$ cat src/rtl/regfile_pkg.sv
// regfile_pkg: shared defaults and register-index type for the scoreboarded register file
package regfile_pkg;
  localparam int RF_WIDTH    = 64;
  localparam int RF_DEPTH    = 32;
  localparam int RF_NRD      = 2;
  localparam int RF_ZERO_REG = RF_DEPTH - 1;
  localparam int RF_AW       = $clog2(RF_DEPTH);
  typedef logic [RF_AW-1:0] reg_idx_t;
endpackage

$ cat src/rtl/regfile_rdport.sv
// regfile_rdport: one read port with zero-register masking, write-through bypass and busy lookup
module regfile_rdport
  import regfile_pkg::*;
#(
  parameter int WIDTH    = RF_WIDTH,
  parameter int DEPTH    = RF_DEPTH,
  parameter int ZERO_REG = DEPTH - 1,
  parameter int AW       = (DEPTH > 1) ? $clog2(DEPTH) : 1
) (
  input  logic [DEPTH-1:0][WIDTH-1:0] regs,
  input  logic [DEPTH-1:0]            busy,
  input  logic                        wr_valid,
  input  logic [AW-1:0]               wr_addr,
  input  logic [WIDTH-1:0]            wr_data,
  input  logic [AW-1:0]               rd_addr,
  output logic [WIDTH-1:0]            rd_data,
  output logic                        rd_busy
);
  localparam logic [AW-1:0] ZR = AW'(ZERO_REG);
  localparam logic [AW:0]   DW = (AW+1)'(DEPTH);
  logic ok, byp;
  always_comb begin
    ok      = (rd_addr != ZR) && ({1'b0, rd_addr} < DW);
    byp     = ok && wr_valid && (wr_addr == rd_addr);
    rd_data = !ok ? '0 : byp ? wr_data : regs[rd_addr];
    rd_busy = ok && !byp && busy[rd_addr];
  end
endmodule

$ cat src/rtl/regfile_sb.sv
// regfile_sb: multi-port register file with a per-register pending-producer scoreboard
module regfile_sb
  import regfile_pkg::*;
#(
  parameter int WIDTH    = RF_WIDTH,
  parameter int DEPTH    = RF_DEPTH,
  parameter int NRD      = RF_NRD,
  parameter int ZERO_REG = DEPTH - 1,
  localparam int AW      = (DEPTH > 1) ? $clog2(DEPTH) : 1
) (
  input  logic                      clk,
  input  logic                      reset,
  input  logic                      wr_en,
  input  logic [AW-1:0]             wr_addr,
  input  logic [WIDTH-1:0]          wr_data,
  input  logic [NRD-1:0][AW-1:0]    rd_addr,
  output logic [NRD-1:0][WIDTH-1:0] rd_data,
  output logic [NRD-1:0]            rd_busy,
  input  logic                      rsv_en,
  input  logic [AW-1:0]             rsv_addr,
  output logic                      rsv_ack,
  input  logic                      flush,
  output logic [AW:0]               busy_cnt
);
  localparam logic [AW-1:0] ZR = AW'(ZERO_REG);
  localparam logic [AW:0]   DW = (AW+1)'(DEPTH);
  logic [DEPTH-1:0][WIDTH-1:0] regs;
  logic [DEPTH-1:0]            busy, busy_nxt;
  logic [AW:0]                 cnt_nxt;
  logic                        wr_valid, rsv_ok, rsv_busy;
  // Gating with reset keeps bypass and ack quiet while the array is held clear
  always_comb begin
    wr_valid = reset && wr_en && (wr_addr != ZR) && ({1'b0, wr_addr} < DW);
    rsv_ok   = (rsv_addr != ZR) && ({1'b0, rsv_addr} < DW);
    rsv_busy = rsv_ok && busy[rsv_addr] && !(wr_valid && (wr_addr == rsv_addr));
    rsv_ack  = reset && rsv_en && rsv_ok && !rsv_busy && !flush;
  end
  always_comb begin
    busy_nxt = busy;
    if (wr_valid) busy_nxt[wr_addr] = 1'b0;
    if (rsv_ack) busy_nxt[rsv_addr] = 1'b1;
    if (flush) busy_nxt = '0;
    cnt_nxt = '0;
    for (int i = 0; i < DEPTH; i++) cnt_nxt = cnt_nxt + (AW+1)'(busy_nxt[i]);
  end
  always_ff @(posedge clk or negedge reset) begin
    if (!reset) begin
      regs     <= '0;
      busy     <= '0;
      busy_cnt <= '0;
    end else begin
      if (wr_valid) regs[wr_addr] <= wr_data;
      busy     <= busy_nxt;
      busy_cnt <= cnt_nxt;
    end
  end
  for (genvar p = 0; p < NRD; p++) begin : g_rd
    regfile_rdport #(
      .WIDTH(WIDTH), .DEPTH(DEPTH), .ZERO_REG(ZERO_REG), .AW(AW)
    ) u_rd (
      .regs(regs), .busy(busy), .wr_valid(wr_valid), .wr_addr(wr_addr),
      .wr_data(wr_data), .rd_addr(rd_addr[p]), .rd_data(rd_data[p]), .rd_busy(rd_busy[p])
    );
  end
endmodule

$ cat config.mk
export PLATFORM = ihp-sg13g2
export DESIGN_NAME = regfile_sb
export DESIGN_NICKNAME = d
export VERILOG_FILES = /design/src/rtl/regfile_pkg.sv /design/src/rtl/regfile_rdport.sv /design/src/rtl/regfile_sb.sv
export SDC_FILE = /design/constraint.sdc
export NUM_CORES = 2
export LEC_CHECK = 0
export BUFFER_PORTS_ARGS = -buffer_cell sg13g2_buf_2
export CORE_ASPECT_RATIO = 1.2
export CORE_MARGIN = 20
export CORE_UTILIZATION = 50
export DETAILED_ROUTE_END_ITERATION = 8
export PLACE_DENSITY = 0.71
export SLEW_MARGIN = 25
export SYNTH_ARGS = -nofsm -noshare
export SYNTH_HDL_FRONTEND = slang
export SYNTH_SLANG_ARGS = --single-unit
$ cat constraint.sdc
create_clock -name clk -period 3.9 [get_ports clk]
set_clock_uncertainty 0.15 [all_clocks]
set_input_delay 0.78 -clock clk [delete_from_list [all_inputs] [get_ports clk]]
set_output_delay 0.78 -clock clk [all_outputs]
set_load 0.01 [all_outputs]
==> results_dict.tcl <==
set metrics [dict create \
    run_status "complete, but fails checks" \
    violated_checks "fanout limit" \
    syn2layout_area_growth_pct 12.41 \
    critical_path.cell_chain "buf_2 -> buf_4 -> mux4_1 -> and2_1 -> nor4_2 -> o21ai_1 -> o21ai_1 -> buf_2 -> a22oi_1 -> xnor2_1 -> o21ai_1 -> xor2_1 -> xnor2_1 -> xor2_1 -> xnor2_1 -> a21oi_1 -> or3_1 -> a221oi_1 -> nor2_2 -> nor4_2 -> nor2_1 -> xnor2_1" \
    grt-ovfl-total 0 \
    timing_hold_violations_final 0 \
    layout.nets 9235 \
    ys_seq_elements 2022 \
    clock-root-buffer "buf_16" \
    io_buffers 225 \
    grt_antenna_before_repair 6 \
    first_global_vias 78317 \
    synth.area.top_cells "dfrbpq_1 (49%), mux2_1 (21%), mux4_1 (21%), buf_1 (3.4%), a21oi_1 (1.0%)" \
    tightest_slew_ns 0.7095 \
    hp-class "flip-flop to flip-flop" \
    critical_path.max_stage_delay_ns 0.20 \
    irDropWorstVdd_mv 4.149 \
    dieHeight_um 737.3 \
    worst_ep_required_time_ns 4.08 \
    tap_cells 0 \
    path_delay_family "XOR/XNOR gates" \
    fillerInstances 18914 \
    crit_path_frequent_cell "xnor2_1" \
    setup-violations-final 0 \
    drt-total-wl_mm 498.3 \
    critical_path.endpoint "busy_cnt[3]$_DFF_PN0_" \
    drt_drc_violations_left 0 \
    post-route-min-period_ns 3.836 \
    gr-usage-all-layers 0.1351 \
    routedWlPerCell_um 54.47 \
    effective_utilization_at_floorplan 0.5043 \
    fin_crit_sh 0.9836 \
    worst_setup_path_start_kind "input port" \
    syn-num-nets 7853 \
    timing.critical_path.depth 22 \
    report.final.slew_viol_count 0 \
    slew_headroom 0.7171 \
    drive_gt1_frac 0.1030 \
    clk_pin_slew_ns 0.02 \
    worst-r2r-cell-count 21 \
    core_region_area_sq_um 401800 \
    firstDrtPassIters 5 \
    clk-insertion-delay-late_ns 0.46 \
    grt_max_degree 17 \
    io-pin-count 226 \
    postCtsHoldBufs 0 \
    ff_latch_area_sq_um 99060 \
    area_of_the_multi_input_gates_sq_um 95400 \
    critPathCaptureType "flip-flop" \
    ant_nets 0 \
    cts-buffers-inserted 334 \
    total_power_mw 59.02 \
    critPathBufInv 3 \
    tritoncts "built" \
    synth_top_cell_by_area "dfrbpq_1" \
    path_max_fanout 8 \
    max_cap_viol_count 0 \
    cp-startpoint "rsv_addr[1]" \
    place.detailed.hpwl_mm 375.3 \
    via_per_inst 8.221 \
    netlist_area_sq_um 202600 \
    p_leak_nw 12720 \
    first_iter_violations 4925 \
    rrSetupSlack_ns 0.35 \
    routed-via-count 75206 \
    worst-endpoint-arrival_ns 4.01 \
    rows 183 \
    avgSynthCellArea_sq_um 26.09 \
    ys_seq_area_frac 0.4889 \
    gpl.final_weighted_congestion 0.5183 \
    cp_slowest_cell "xnor2_1" \
    power.density_nw_per_um2 259.1 \
    htree_num_levels 6 \
    total_of_warnings_raised_by_yosys 1 \
    fanout_violations 1 \
    critPathKind "input port to flip-flop" \
    cts_buffer_depth 4 \
    yosys.area.top_type_share 0.4889 \
    fmax_mhz 260.7 \
    die_x_um 621.1 \
    regToRegStartpoint "busy[18]$_DFF_PN0_" \
    totalNegativeSetupSlack_ns 0 \
    syn_inst 7764 \
    regToRegEndpoint "busy_cnt[3]$_DFF_PN0_" \
    grt_first_pass_wirelength_mm 706.6 \
    netlist-cell-type-count 41 \
    insertedDiodeCount 0 \
    cts.sink_count 2022 \
    floorplan.die_area_sq_um 457900 \
]
-- worst min-delay path by stage --
stage,startpoint,endpoint,slack [ns],cells after the start
floorplan,regs[1627]$_DFFE_PN0P_,regs[1627]$_DFFE_PN0P_,0.12,2
global placement,regs[219]$_DFFE_PN0P_,regs[219]$_DFFE_PN0P_,0.13,2
detailed placement,regs[1027]$_DFFE_PN0P_,regs[1027]$_DFFE_PN0P_,0.14,2
CTS,regs[1027]$_DFFE_PN0P_,regs[1027]$_DFFE_PN0P_,0.14,2
global route,wr_data[24],regs[216]$_DFFE_PN0P_,0.14,2
finish,regs[1169]$_DFFE_PN0P_,regs[1169]$_DFFE_PN0P_,0.15,2
-- worst min-delay path, cell delays in order (launching register included) --
cell	delay (ns)
dfrbpq_1	0.18
nand2_1	0.04
o21ai_1	0.04
-- cells by family after synthesis --
logic type,after synthesis,share of synthesized area
muxes,3406,0.4125
AOI/OAI and AO/OA,570,0.02721
xor gates and xnor gates,57,0.004084
and+or+nand+nor,645,0.02688
DFF,2022,0.4889
buffers and inverters,1064,0.04039
-- cell type report --
type,instances,share of cell area
timing repair buffer,2069,0.07803
clock buffer,337,0.06712
clock inverter,1,0.00003187
sequential,2022,0.4349
multi-input combinational,4678,0.4189
inverter,41,0.001020
-- metal layers --
| layer | vias to the layer above | GRT usage | routed length, um |
|---|---|---|---|
| Metal5 | - | 0 | 396 |
| Metal4 | 48 | 0.006250 | 19150 |
| Metal3 | 2191 | 0.2239 | 228400 |
| Metal2 | 37995 | 0.3190 | 250300 |
| Metal1 | 34972 | - | - |
-- state kept, by name, summed over array words and instances, names as in the netlist --
register and cells:
regs 1984, busy 32, busy_cnt 6
-- what timing repair did --
action | in CTS | in global routing
setup buffers | 0 | 5
hold endpoints to repair | 0 | 0
gates resized for setup | 0 | 4
endpoints found under the setup margin | 0 | 3
-- cell usage after synthesis --
master,n
nor2_1,163
nand2_2,3
nor2b_2,2
dfrbpq_1,2022
xnor2_1,33
buf_16,1
buf_8,15
a21o_2,1
inv_4,1
and3_2,1
inv_2,2
nand4_1,4
and3_1,6
inv_1,38
buf_2,38
or3_1,6
buf_1,945
a21oi_1,234
nor2_2,1
mux2_1,2315
and2_1,19
nor3_1,29
a221oi_1,12
nor2b_1,120
nor4_1,15
a21o_1,18
or4_1,2
nand3b_1,7
nand3_1,21
nand2b_1,21
nor4_2,5
a21oi_2,3
nor3_2,3
or2_1,16
nand2_1,196
buf_4,24
o21ai_1,196
mux4_1,1091
xor2_1,24
and4_1,5
a22oi_1,106
-- stage by stage --
step           setup WS [ns]  instances    util  hold WS (ns)  instance area [sq um]
6_report             0.06409       9148  0.5669        0.1470                 227700
4_1_cts               0.1940       9143  0.5667        0.1447                 227700
2_1_floorplan        -0.1257       7764       -        0.1218                 202700
3_3_place_gp         -0.3485       8805  0.5287        0.1330                 212400
5_1_grt             -0.02195       9148  0.5669        0.1370                 227700
3_5_place_dp         -0.4186       8805  0.5287        0.1380                 212400
-- report_power, final --
group          switching, mW  internal (mW)
clock network           6.59           12.6
logic                   2.65           4.11
registers               1.40           31.7
-- cells in the final DEF (no fill, tap or decap), drive strengths merged --
cell type     n
buf        2406
mux2       2315
dfrbpq     2022
mux4       1091
a21oi       237
nand2       199
o21ai       196
nor2        164
nor2b       122
a22oi       106
inv          42
xnor2        33
nor3         32
xor2         24
nand3        21
nand2b       21
nor4         20
and2         19
a21o         19
or2          16
a221oi       12
nand3b        7
and3          7
or3           6
and4          5
nand4         4
or4           2
(Power assumes the default switching activity.)
